--- src/rtl/dco_tune_ctrl_if.sv ---
// rtl/dco_tune_ctrl_if.sv - DLF-side input bundle for dco_tune_ctrl
interface dco_tune_ctrl_if #(
  parameter int DLF_W = 16
) ();
  logic             acq_start;
  logic             dlf_valid;
  logic [DLF_W-1:0] dlf_out;

  modport master (output acq_start, output dlf_valid, output dlf_out);
  modport slave  (input  acq_start, input  dlf_valid, input  dlf_out);
endinterface

--- src/rtl/dco_tune_ctrl.sv ---
// rtl/dco_tune_ctrl.sv - DCO tuning-word controller: coarse search, fine tracking, dither
// Define DCO_DITHER_EN for the sigma-delta dither path; otherwise fine_cnt rounds half up.
module dco_tune_ctrl #(
  parameter int DLF_W      = 16,
  parameter int FRAC_W     = 8,
  parameter int COARSE_N   = 8,
  parameter int FINE_N     = 32,
  parameter int WIN        = 512,
  parameter int LOCK_CNT   = 4,
  parameter int SETTLE_CYC = 2,
  parameter int OOR_CNT    = 8
) (
  input  logic                ref_clk,
  input  logic                rst,
  dco_tune_ctrl_if.slave      dlf,
  output logic [COARSE_N-1:0] coarse_therm,
  output logic [FINE_N-1:0]   fine_therm,
  output logic                dither,
  output logic [1:0]          state_o,
  output logic                locked,
  output logic                oor
);
  localparam int IW  = DLF_W - FRAC_W;
  localparam int CW  = $clog2(COARSE_N + 1);
  localparam int FW  = $clog2(FINE_N + 1);
  localparam int IBW = $clog2(LOCK_CNT + 1);
  localparam int SW  = $clog2(SETTLE_CYC + 1);
  localparam int OW  = $clog2(OOR_CNT + 1);

  localparam logic [DLF_W:0]       HI_TH    = (DLF_W+1)'(2**(DLF_W-1) + WIN);
  localparam logic [DLF_W:0]       LO_TH    = (DLF_W+1)'(2**(DLF_W-1) - WIN);
  localparam logic [CW-1:0]        C_MID    = CW'(COARSE_N / 2);
  localparam logic [CW-1:0]        C_MAX    = CW'(COARSE_N);
  localparam logic [FW-1:0]        F_MID    = FW'(FINE_N / 2);
  localparam logic [FW-1:0]        F_MAX    = FW'(FINE_N);
  localparam logic [IBW-1:0]       LOCK_M1  = IBW'(LOCK_CNT - 1);
  localparam logic [SW-1:0]        SET_M1   = SW'(SETTLE_CYC - 1);
  localparam logic [OW-1:0]        OOR_M1   = OW'(OOR_CNT - 1);
  localparam logic signed [IW+1:0] FINE_OFS = (IW+2)'(2**(IW-1) - FINE_N/2);
  localparam logic signed [IW+1:0] FINE_LIM = (IW+2)'(FINE_N);

  typedef enum logic [1:0] {IDLE = 2'd0, COARSE = 2'd1, SETTLE = 2'd2, TRACK = 2'd3} state_t;

  state_t          state_q, state_d;
  logic [CW-1:0]   coarse_q, coarse_d;
  logic [FW-1:0]   fine_q, fine_d;
  logic [IBW-1:0]  inb_q, inb_d;
  logic [SW-1:0]   set_q, set_d;
  logic [OW-1:0]   oorc_q, oorc_d;
  logic            oor_q, oor_d;
  logic signed [IW+1:0] fine_raw;
  logic            clamped;

`ifdef DCO_DITHER_EN
  logic [FRAC_W-1:0] acc_q, acc_d;
  logic [FRAC_W-1:0] frac_q, frac_d;
  logic              dither_q, dither_d;
`else
  logic unused_frac_bits;
  assign unused_frac_bits = ^dlf.dlf_out[FRAC_W-1:0];
`endif

  always_ff @(posedge ref_clk) begin
    if (rst) begin
      state_q  <= IDLE;
      coarse_q <= C_MID;
      fine_q   <= F_MID;
      inb_q    <= '0;
      set_q    <= '0;
      oorc_q   <= '0;
      oor_q    <= 1'b0;
`ifdef DCO_DITHER_EN
      acc_q    <= '0;
      frac_q   <= '0;
      dither_q <= 1'b0;
`endif
    end else begin
      state_q  <= state_d;
      coarse_q <= coarse_d;
      fine_q   <= fine_d;
      inb_q    <= inb_d;
      set_q    <= set_d;
      oorc_q   <= oorc_d;
      oor_q    <= oor_d;
`ifdef DCO_DITHER_EN
      acc_q    <= acc_d;
      frac_q   <= frac_d;
      dither_q <= dither_d;
`endif
    end
  end

  always_comb begin
    state_d  = state_q;
    coarse_d = coarse_q;
    fine_d   = fine_q;
    inb_d    = inb_q;
    set_d    = set_q;
    oorc_d   = oorc_q;
    oor_d    = oor_q;
`ifdef DCO_DITHER_EN
    acc_d    = acc_q;
    frac_d   = frac_q;
    dither_d = 1'b0;
`endif
    // Fine position relative to the DLF integer midscale; one extra bit keeps the sign.
    fine_raw = $signed({2'b00, dlf.dlf_out[DLF_W-1:FRAC_W]}) - FINE_OFS;
`ifndef DCO_DITHER_EN
    fine_raw = fine_raw + $signed({{(IW+1){1'b0}}, dlf.dlf_out[FRAC_W-1]});
`endif
    clamped = fine_raw[IW+1] || (fine_raw > FINE_LIM);

    if (dlf.acq_start) begin
      state_d  = COARSE;
      coarse_d = C_MID;
      fine_d   = F_MID;
      inb_d    = '0;
      set_d    = '0;
      oorc_d   = '0;
      oor_d    = 1'b0;
`ifdef DCO_DITHER_EN
      acc_d    = '0;
      frac_d   = '0;
`endif
    end else begin
      case (state_q)
        IDLE: ;
        COARSE: if (dlf.dlf_valid) begin
          if ({1'b0, dlf.dlf_out} > HI_TH || {1'b0, dlf.dlf_out} < LO_TH) begin
            inb_d   = '0;
            set_d   = '0;
            state_d = SETTLE;
            if ({1'b0, dlf.dlf_out} > HI_TH) begin
              if (coarse_q == C_MAX) oor_d = 1'b1;
              else                   coarse_d = coarse_q + 1'b1;
            end else begin
              if (coarse_q == '0) oor_d = 1'b1;
              else                coarse_d = coarse_q - 1'b1;
            end
          end else if (inb_q == LOCK_M1) begin
            inb_d   = '0;
            oorc_d  = '0;
            state_d = TRACK;
`ifdef DCO_DITHER_EN
            acc_d   = '0;
            frac_d  = '0;
`endif
          end else begin
            inb_d = inb_q + 1'b1;
          end
        end
        SETTLE: if (dlf.dlf_valid) begin
          if (set_q == SET_M1) begin
            set_d   = '0;
            state_d = COARSE;
          end else begin
            set_d = set_q + 1'b1;
          end
        end
        TRACK: begin
`ifdef DCO_DITHER_EN
          {dither_d, acc_d} = {1'b0, acc_q} + {1'b0, frac_q};
`endif
          if (dlf.dlf_valid) begin
            if (fine_raw[IW+1])          fine_d = '0;
            else if (fine_raw > FINE_LIM) fine_d = F_MAX;
            else                          fine_d = fine_raw[FW-1:0];
`ifdef DCO_DITHER_EN
            frac_d = dlf.dlf_out[FRAC_W-1:0];
`endif
            if (!clamped) begin
              oorc_d = '0;
            end else if (oorc_q == OOR_M1) begin
              oorc_d  = '0;
              inb_d   = '0;
              oor_d   = 1'b1;
              state_d = COARSE;
`ifdef DCO_DITHER_EN
              dither_d = 1'b0;
`endif
            end else begin
              oorc_d = oorc_q + 1'b1;
            end
          end
        end
        default: state_d = IDLE;
      endcase
    end
  end

  always_comb begin
    coarse_therm = '0;
    fine_therm   = '0;
    for (int i = 0; i < COARSE_N; i++) coarse_therm[i] = (i < int'(coarse_q));
    for (int i = 0; i < FINE_N; i++)   fine_therm[i]   = (i < int'(fine_q));
  end

`ifdef DCO_DITHER_EN
  assign dither = dither_q;
`else
  assign dither = 1'b0;
`endif
  assign state_o = state_q;
  assign locked  = (state_q == TRACK);
  assign oor     = oor_q;
endmodule

--- src/flat_wrapper.sv ---
// flat-port wrapper written by rule: the top's interface ports become plain ports
module dco_tune_ctrl_flat 
#(
  parameter int DLF_W      = 16,
  parameter int FRAC_W     = 8,
  parameter int COARSE_N   = 8,
  parameter int FINE_N     = 32,
  parameter int WIN        = 512,
  parameter int LOCK_CNT   = 4,
  parameter int SETTLE_CYC = 2,
  parameter int OOR_CNT    = 8
)
  (ref_clk, rst, coarse_therm, fine_therm, dither, state_o, locked, oor, dlf_acq_start, dlf_dlf_valid, dlf_dlf_out);
  dco_tune_ctrl_if #(.DLF_W(DLF_W)) dlf_i ();
  input  logic ref_clk;
  input  logic rst;
  output logic [COARSE_N-1:0] coarse_therm;
  output logic [FINE_N-1:0] fine_therm;
  output logic dither;
  output logic [1:0] state_o;
  output logic locked;
  output logic oor;
  input wire logic [$bits(dlf_i.acq_start)-1:0] dlf_acq_start;
  input wire logic [$bits(dlf_i.dlf_valid)-1:0] dlf_dlf_valid;
  input wire logic [$bits(dlf_i.dlf_out)-1:0] dlf_dlf_out;
  assign dlf_i.acq_start = dlf_acq_start;
  assign dlf_i.dlf_valid = dlf_dlf_valid;
  assign dlf_i.dlf_out = dlf_dlf_out;
  dco_tune_ctrl #(.DLF_W(DLF_W), .FRAC_W(FRAC_W), .COARSE_N(COARSE_N), .FINE_N(FINE_N), .WIN(WIN), .LOCK_CNT(LOCK_CNT), .SETTLE_CYC(SETTLE_CYC), .OOR_CNT(OOR_CNT)) u_core (.ref_clk(ref_clk), .rst(rst), .dlf(dlf_i), .coarse_therm(coarse_therm), .fine_therm(fine_therm), .dither(dither), .state_o(state_o), .locked(locked), .oor(oor));
endmodule
--- config.mk ---
export PLATFORM = ihp-sg13g2
export DESIGN_NAME = dco_tune_ctrl_flat
export DESIGN_NICKNAME = d
export VERILOG_FILES = /design/src/rtl/dco_tune_ctrl_if.sv /design/src/rtl/dco_tune_ctrl.sv /design/src/flat_wrapper.sv
export SDC_FILE = /design/constraint.sdc
export NUM_CORES = 1
export LEC_CHECK = 0
export BUFFER_PORTS_ARGS = -buffer_cell sg13g2_buf_1
export CORE_MARGIN = 25
export CORE_UTILIZATION = 45
export CTS_CLUSTER_DIAMETER = 60
export CTS_CLUSTER_SIZE = 8
export DETAILED_ROUTE_END_ITERATION = 6
export PLACE_DENSITY = 0.79
export SYNTH_ARGS = -nofsm -noshare
export SYNTH_HDL_FRONTEND = slang
export SYNTH_SLANG_ARGS = --single-unit
export TNS_END_PERCENT = 30
--- constraint.sdc ---
create_clock -name ref_clk -period 1.9 [get_ports ref_clk]
set_input_delay 0.095 -clock ref_clk [delete_from_list [all_inputs] [get_ports ref_clk]]
set_output_delay 0.095 -clock ref_clk [all_outputs]
set_load 0.01 [all_outputs]
==> metrics.cfg, run 1 <==
[clocking]
clkSinkCount=22
clock_path_buffers=2
hold_buffers=0
root_buffer=buf_4
cts_resized=0
clock_latency_ps=190
cts_max_level=2
cts_setup_buffers=0
numCtsBuffers=5
cts_tree=built
path_clk_slew_ps=40

[floorplanning]
tap_cells=0
fp.dieArea_um2=18500
core_area_um2=7070
die_x_um=136
rows=22
ios=65
die_h_um=136
start_util_pct=46.9

[route]
avgViaCountPerCell=5.66
ant_nets=0
wl_per_cell_um=21.2
first_pass_iters=4
drt_wl_total_mm=7.60
drt_iter0_drc=135
drc_errors=0
vias=2027

[global_routing]
first_global_vias=2059
grt_max_degree=9
grt_usage_pct=5.76
antenna_found_initial=0
grt-ovfl-total=0
grt_pass1_wl_mm=12.1

[power]
peakVddDrop_uv=2670
p_leak_nw=202
internal_power_uw=755
combinationalPowerShare_pct=9.7
clock_power_share_pct=21.5
swShare_pct=17.3
pwr-share-seq_pct=68.8
p_switching_uw=158
p_per_area_nw_per_um2=228

[sta]
final-setup-viol-count=0
slew_viol_final=0
slew_headroom_pct=86.0
final.setup_skew_ps=2.64
fmax_mhz=733
hold_viol=0
tns_ps=0
drv_fanout=0
max_slew.worst_pin.slew_ps=351
min_period_ps=1370
fin_crit_sh_pct=71.8
rsz0062_at_grt=false

[setup_path]
cp-start-kind=flop
cp_data_arrival_time_ps=1440
end_kind=flop
crit_type=flop to flop
worstPathMaxFanout=8
cp.required_ps=1980

[placed_design]
hpwl_mm=6.41
place_congestion=0.620
io_buffers=63
place_area_um2=3930

[logic_synthesis]
synthSimpleGateAreaFrac_pct=33.4
synth.distinct_cells=34
synth_most_common_cell=nand2_1
synth_xor_xnor_area_share_pct=2.63
synth_mux_area_share_pct=2.79
syn-instance-count=266
synthFlopType=dfrbpq_1
syn_area_um2=3320
yosysTopAreaCell=dfrbpq_1
yosysSeqAreaShare_pct=32.5
synth_comb_area_leader=simple AND/OR/NAND/NOR gates
avgSynthCellArea_um2=12.5
synth_compound_area_share_pct=21.6
synth_common_cells=nand2_1, a21oi_1, nor2_1
yosysTopAreaCellShare_pct=32.5
yosysWarnings=1
synth_seq_cells=22
ys_top_cells_by_area=dfrbpq_1, a21oi_1, nand2_1

[final_layout]
syn_to_final_growth_pct=20.9
antennaDiodeCount=0
final_nets=378
drive_gt1_share_pct=3.35
design_area_um2=4010

[worst_hold_path]
min-delay-path-class=input pin to flop

[status]
outcome=finished, final reports clean

[run]
cap_violations=0

cell type report:
type / count / area, µm²
Fill cell: 421 / 3060
Multi-Input combinational cell: 208 / 2000
Sequential cell: 22 / 1080
Timing Repair Buffer: 78 / 566
Tie cell: 23 / 167
Inverter: 20 / 111
Clock buffer: 5 / 72.6
Clock inverter: 2 / 10.9
flip-flops by register name (all words and copies together) (netlist names):
register / cells
u_core.state_o: 2
u_core.oor: 1
u_core.coarse_q: 4
u_core.set_q: 2
u_core.fine_q: 6
u_core.oorc_q: 4
u_core.inb_q: 3
worst max-delay path, cell delays in order (launching register included):
cell and delay (ps):
dfrbpq_1 190, buf_1 160, nor4_1 100, a21o_1 130
o21ai_1 190, and4_1 250, nand3_1 100, mux2_1 150
path summary, 6_finish.rpt:
check	startpoint	to	slack [ps]	cells after the start
setup / recovery	u_core.coarse_q[3]$_SDFFE_PP0P_	u_core.coarse_q[1]$_SDFFE_PP0P_	530	7
hold / removal	rst	u_core.state_o[0]$_SDFFE_PP0P_	50	2
setup reg to reg	u_core.coarse_q[3]$_SDFFE_PP0P_	u_core.coarse_q[1]$_SDFFE_PP0P_	530	7
hold reg to reg	u_core.set_q[1]$_SDFFE_PP0P_	u_core.set_q[1]$_SDFFE_PP0P_	270	2
per-layer routing:
metal,global-route usage (%),wire (µm)
Metal5,0,0
Metal3,9.63,3730
Metal2,13.9,3720
Metal4,0,150
cells by family (layout without fill, tap and decap cells):
group	count (synthesis)	count (layout)
other	2	23
DFF	22	22
AOI/OAI and AO/OA	71	71
buffers and inverters	34	105
muxes	5	5
xor gates and xnor gates	6	6
and+or+nand+nor	126	126
cells in the final DEF (no fill, tap or decap), types with 2 or more instances in the layout:
cell       n
and2_1     5
nand3_1   12
nand2_1   31
a21oi_1   29
or2_1      6
mux2_1     4
nand4_1    5
xnor2_1    4
o21ai_1   23
buf_4      5
nor4_1     4
nor3_1    15
nand3b_1   3
tiehi     22
inv_1     21
buf_1     78
and3_1     3
nor2_1    29
xor2_1     2
dfrbpq_1  22
and4_1     2
a221oi_1   2
nand2b_1   6
a21o_1    15
power groups by stage:
stage / combinational, mW / clock, mW / sequential, mW
final: 0.0889 / 0.196 / 0.628
after global routing: 0.101 / 0.223 / 0.628
after CTS: 0.0882 / 0.204 / 0.628
after detailed placement: 0.0877 / 0 / 0.636
after global placement: 0.0865 / 0 / 0.636
after floorplan: 0.0553 / 0 / 0.636
through the flow:
stage	hold WS, ps	total power, mW	setup slack (ps)	instances	util, %
after floorplan	151	0.692	754	287	-
after global placement	235	0.722	539	351	55.6
after CTS	43.0	0.920	541	358	56.8
after global routing	39.7	0.952	412	358	56.8
after detailed placement	245	0.724	517	351	55.6
final	50.0	0.914	535	358	56.8
Note: power is estimated with default switching activity, not from simulation.
==> run 2, diff against run 1 <==
- clock period: 1.9 -> 1.4 ns (I/O delays scaled with it)
==> run 2 against run 1 <==
Clock skew grew 2.9 ps; final area grew 0.72%; largest power group unchanged; die area is the same; utilization grew 0.41 points.
==> metrics.cfg, run 2 (same netlist as run 1, synthesis figures left out) <==
[status]
outcome=finished, final reports clean  ; unchanged

[worst_hold_path]
holdPathEnd=u_core.state_o[0]$_SDFFE_PP0P_  ; unchanged
min_from=rst  ; unchanged
min-delay-path-class=input pin to flop  ; unchanged
whs_path_depth=2  ; unchanged

[floorplanning]
core_area_um2=7070  ; unchanged
die_h_um=136  ; unchanged
rows=22  ; unchanged
tap_cells=0  ; unchanged
fp.dieArea_um2=18500  ; unchanged
die_x_um=136  ; unchanged
start_util_pct=46.9  ; unchanged
ios=65  ; unchanged

[sta]
max_slew.worst_pin.slew_ps=310  ; was 351 ps
final-setup-viol-count=0  ; unchanged
slew_headroom_pct=87.6  ; was 86.0%
slew_viol_final=0  ; unchanged
final.setup_skew_ps=5.52  ; was 2.64 ps
min_period_ps=1260  ; was 1370 ps
fmax_mhz=791  ; was 733 MHz
holdWs_ps=13.6  ; was 50.0 ps
hold_viol=0  ; unchanged
drv_fanout=0  ; unchanged
tns_ps=0  ; unchanged
rsz0062_at_grt=false  ; unchanged
fin_crit_sh_pct=90.3  ; was 71.8%

[placed_design]
hpwl_mm=6.51  ; was 6.41 mm
place_congestion=0.615  ; was 0.620
io_buffers=63  ; unchanged

[route]
drc_errors=0  ; unchanged
drt_iter0_drc=141  ; was 135
drt_wl_total_mm=7.78  ; was 7.60 mm
ant_nets=0  ; unchanged
wl_per_cell_um=21.5  ; was 21.2 µm
first_pass_iters=4  ; unchanged
avgViaCountPerCell=5.70  ; was 5.66
vias=2065  ; was 2027

[global_routing]
grt_pass1_wl_mm=12.2  ; was 12.1 mm
antenna_found_initial=0  ; unchanged
grt-ovfl-total=0  ; unchanged
first_global_vias=1993  ; was 2059
grt_usage_pct=5.81  ; was 5.76%
grt_max_degree=9  ; unchanged

[setup_path]
reg2reg_depth=7  ; unchanged
end_kind=flop  ; unchanged
cp-start-kind=flop  ; unchanged
cp_data_arrival_time_ps=1340  ; was 1440 ps
reg2reg_from=u_core.coarse_q[3]$_SDFFE_PP0P_  ; unchanged
timing.rr.end=u_core.coarse_q[1]$_SDFFE_PP0P_  ; unchanged
cp.required_ps=1480  ; was 1980 ps
worstPathMaxFanout=5  ; was 8
crit_type=flop to flop  ; unchanged
worst-r2r-setup-slack_ps=140  ; was 530 ps

[clocking]
clock_path_buffers=2  ; unchanged
cts_setup_buffers=0  ; unchanged
cts_resized=0  ; unchanged
path_clk_slew_ps=50  ; was 40 ps
root_buffer=buf_4  ; unchanged
numCtsBuffers=5  ; unchanged
cts_tree=built  ; unchanged
cts_max_level=2  ; unchanged
clock_latency_ps=190  ; about the same
hold_buffers=0  ; unchanged
clkSinkCount=22  ; unchanged

[final_layout]
syn_to_final_growth_pct=21.8  ; was 20.9%
drive_gt1_share_pct=3.31  ; was 3.35%
largest_reg_flops=6  ; unchanged
final_common_cell=buf_1  ; unchanged
antennaDiodeCount=0  ; unchanged
top_register=u_core.fine_q  ; unchanged
top_regs=u_core.fine_q x6, u_core.coarse_q x4, u_core.oorc_q x4  ; unchanged
fillers=419  ; was 421
final_nets=382  ; was 378
layout_common_cells=buf_1, nand2_1, nor2_1, a21oi_1, o21ai_1  ; unchanged

[power]
peakVddDrop_uv=3640  ; was 2670 µV
p_per_area_nw_per_um2=310  ; was 228 nW/µm²
power_mw=1.25  ; was 914 µW
p_leak_nw=201  ; was 202 nW

[run]
cap_violations=0  ; unchanged

## run 2: cell types whose count changed in the layout (fill, tap and decap cells not counted), sizes merged
cell  before  now
buf       83   87
## run 2: through the flow
step	util [%]	cell area [µm²]	cells	setup slack [ps]
after floorplan	-	3470	287	254
after global placement	56.0	3960	355	54.7
after detailed placement	56.0	3960	355	50.4
after CTS	57.2	4040	362	143
after global routing	57.2	4040	362	69.2
final	57.2	4040	362	136
## run 2: area by class of cell
cell class | instances | area, µm² | area share (%)
flip-flops and latches | 22 | 1080 | 26.7
tie cells | 23 | 167 | 4.13
inverters | 20 | 111 | 2.74
clock inverters | 2 | 10.9 | 0.270
clock buffers | 5 | 72.6 | 1.80
repair buffers | 82 | 595 | 14.7
multi-input cells | 208 | 2000 | 49.6
## run 2: power by group
group	total, mW	switching (mW)	internal (mW)
clock	0.275	0.139	0.136
combinational	0.123	0.0800	0.0427
sequential	0.853	0.00542	0.847
total	1.25	0.224	1.03
## run 2: how the worst max path moves through the flow
stage                                         start                         endpoint  slack (ps)  cells past startpoint
floorplan            u_core.state_o[1]$_SDFFE_PP0P_    u_core.fine_q[1]$_SDFFE_PP0P_         250                      7
detailed placement                  dlf_dlf_out[12]  u_core.coarse_q[1]$_SDFFE_PP0P_          50                      7
finish              u_core.coarse_q[3]$_SDFFE_PP0P_  u_core.coarse_q[1]$_SDFFE_PP0P_         140                      7
global route        u_core.coarse_q[3]$_SDFFE_PP0P_  u_core.coarse_q[1]$_SDFFE_PP0P_          70                      7
global placement                    dlf_dlf_out[12]  u_core.coarse_q[1]$_SDFFE_PP0P_          50                      7
CTS                 u_core.coarse_q[3]$_SDFFE_PP0P_  u_core.coarse_q[1]$_SDFFE_PP0P_         140                      7
## run 2: routing by layer
metal	routed length [µm]	GRT usage (%)
Metal5	5	0
Metal4	159	0
Metal3	3700	9.06
Metal2	3920	14.8
## run 2: worst max-delay path, stage by stage (launching register included)
cell	delay (ps)
dfrbpq_1	220
buf_1	130
nand2_1	50
a21oi_1	40
o21ai_1	190
and4_1	250
nand3_1	110
mux2_1	150
==> run 3, diff against run 2 <==
- CORE_MARGIN: 25 -> not set
==> run 3 against run 2 <==
Die area down 21%; wire length down 5.2%; flip-flop and latch count unchanged; setup slack worse by 2.5 ps; total power up 0.21%; combinational power about the same; final area unchanged; clock power about the same; worst hold slack better by 3.7 ps; global-route usage up 1.4 points; critical path type unchanged; largest power group unchanged.
==> metrics.cfg, run 3 (same netlist as run 1, synthesis figures left out) <==
[clocking]
hold_buffers=0  ; unchanged
clock_path_buffers=2  ; unchanged
path_clk_slew_ps=50  ; about the same
cts_setup_buffers=0  ; unchanged
cts_max_level=2  ; unchanged
numCtsBuffers=5  ; unchanged
root_buffer=buf_4  ; unchanged
clock_latency_ps=190  ; about the same
cts_tree=built  ; unchanged
clkSinkCount=22  ; unchanged
cts_resized=0  ; unchanged

[final_layout]
syn_to_final_growth_pct=21.8  ; unchanged
fillers=441  ; was 419
fin_util_pct=56.8  ; was 57.2%
final_nets=382  ; unchanged
design_area_um2=4040  ; unchanged
layout_common_cells=buf_1, nand2_1, nor2_1, a21oi_1, o21ai_1  ; unchanged
top_regs=u_core.fine_q x6, u_core.coarse_q x4, u_core.oorc_q x4  ; unchanged
final_common_cell=buf_1  ; unchanged
drive_gt1_share_pct=3.31  ; unchanged
top_register=u_core.fine_q  ; unchanged
largest_reg_flops=6  ; unchanged
antennaDiodeCount=0  ; unchanged

[global_routing]
first_global_vias=2042  ; was 1993
busiest_layer=Metal2  ; unchanged
grt_max_degree=9  ; unchanged
gr-usage-metal2_pct=19.0  ; was 14.8%
metal4_usage_pct=0.0327  ; was 0%
antenna_found_initial=0  ; unchanged
grt-ovfl-total=0  ; unchanged
grtUsagemetal3_pct=10.7  ; was 9.06%
grt_pass1_wl_mm=12.1  ; was 12.2 mm
grt_usage_pct=7.19  ; was 5.81%

[route]
drt_iter0_drc=155  ; was 141
avgViaCountPerCell=5.64  ; was 5.70
ant_nets=0  ; unchanged
vias=2043  ; was 2065
wl_per_cell_um=20.4  ; was 21.5 µm
drt_wl_total_mm=7.38  ; was 7.78 mm
drc_errors=0  ; unchanged
route.layer.metal2.wl_mm=3.86  ; was 3.92 mm
metal3WireLength_mm=3.34  ; was 3.70 mm
first_pass_iters=4  ; unchanged
dr_wl_metal4_um=184  ; was 159 µm

[sta]
min_period_ps=1270  ; was 1260 ps
slew_headroom_pct=90.4  ; was 87.6%
slew_viol_final=0  ; unchanged
final-setup-viol-count=0  ; unchanged
tns_ps=0  ; unchanged
rsz0062_at_grt=false  ; unchanged
final.setup_skew_ps=4.73  ; was 5.52 ps
fmax_mhz=790  ; was 791 MHz
drv_fanout=0  ; unchanged
hold_viol=0  ; unchanged
max_slew.worst_pin.slew_ps=241  ; was 310 ps
fin_crit_sh_pct=90.5  ; was 90.3%

[floorplanning]
tap_cells=0  ; unchanged
rows=22  ; unchanged
fp.dieArea_um2=14600  ; was 18500 µm²
start_util_pct=46.7  ; was 46.9%
die_h_um=121  ; was 136 µm
core_area_um2=7110  ; was 7070 µm²
ios=65  ; unchanged
die_x_um=121  ; was 136 µm

[setup_path]
end_kind=flop  ; unchanged
reg2reg_depth=6  ; was 7
worstPathMaxFanout=7  ; was 5
worst-r2r-setup-slack_ps=130  ; was 140 ps
crit_type=flop to flop  ; unchanged
cp.required_ps=1480  ; about the same
timing.rr.end=u_core.coarse_q[2]$_SDFFE_PP1P_  ; was u_core.coarse_q[1]$_SDFFE_PP0P_
cp_data_arrival_time_ps=1340  ; about the same
reg2reg_from=u_core.coarse_q[3]$_SDFFE_PP0P_  ; unchanged
cp-start-kind=flop  ; unchanged

[power]
p_leak_nw=199  ; was 201 nW
peakVddDrop_uv=2230  ; was 3640 µV
p_per_area_nw_per_um2=310  ; about the same

[worst_hold_path]
whs_path_depth=2  ; unchanged
min-delay-path-class=input pin to flop  ; unchanged
holdPathEnd=u_core.state_o[0]$_SDFFE_PP0P_  ; unchanged
min_from=rst  ; unchanged

[status]
outcome=finished, final reports clean  ; unchanged

[placed_design]
io_buffers=63  ; unchanged
place_area_um2=3960  ; unchanged
place_congestion=0.526  ; was 0.615
hpwl_mm=6.17  ; was 6.51 mm

[run]
cap_violations=0  ; unchanged

[run 3: cell counts in the layout (fill, tap and decap cells not counted)]
Identical to the previous run, type by type.
[run 3: power by group]
group	switching, mW	total, mW	internal (mW)
clock	0.140	0.276	0.136
sequential	0.00553	0.853	0.847
combinational	0.0810	0.124	0.0427
total	0.226	1.25	1.03
[run 3: worst max-delay path by stage]
stage                               startpoint                              end  slack [ps]  cells past startpoint
6_report       u_core.coarse_q[3]$_SDFFE_PP0P_  u_core.coarse_q[2]$_SDFFE_PP1P_         130                      6
5_1_grt        u_core.coarse_q[3]$_SDFFE_PP0P_  u_core.coarse_q[3]$_SDFFE_PP0P_          60                      6
4_1_cts        u_core.coarse_q[3]$_SDFFE_PP0P_  u_core.coarse_q[2]$_SDFFE_PP1P_         150                      6
3_5_place_dp                   dlf_dlf_out[10]    u_core.oorc_q[0]$_SDFFE_PP0P_         140                      8
3_3_place_gp                    dlf_dlf_out[9]  u_core.coarse_q[1]$_SDFFE_PP0P_         150                      8
2_1_floorplan   u_core.state_o[1]$_SDFFE_PP0P_    u_core.fine_q[1]$_SDFFE_PP0P_         250                      7
[run 3: critical path, cell delays in order, from the launching register on]
cell and delay (ps):
dfrbpq_1 260, nor4_1 90, a21o_1 130, o21ai_1 150
nand4_1 170, a21oi_1 160, mux2_1 190
[run 3: area by class of cell]
cell class | instances | area, µm² | share of cell area [%]
Tie cell | 23 | 167 | 4.13
Multi-Input combinational cell | 208 | 2000 | 49.6
Timing Repair Buffer | 82 | 595 | 14.7
Clock inverter | 2 | 10.9 | 0.270
Inverter | 20 | 111 | 2.74
Sequential cell | 22 | 1080 | 26.7
Clock buffer | 5 | 72.6 | 1.80
[run 3: layer usage]
layer	up-vias	share of wire, %
Metal1	1103	-
Metal2	894	52
Metal3	46	45
Metal4	0	2.5
Metal5	-	0
[run 3: per-stage QoR]
stage               cells  power [mW]  hold WS [ps]  setup slack [ps]
floorplan             287       0.939           126               254
global placement      355       0.982           212               148
detailed placement    355       0.985           218               142
CTS                   362        1.26          11.3               153
global route          362        1.30          26.7              57.1
finish                362        1.25          17.3               133
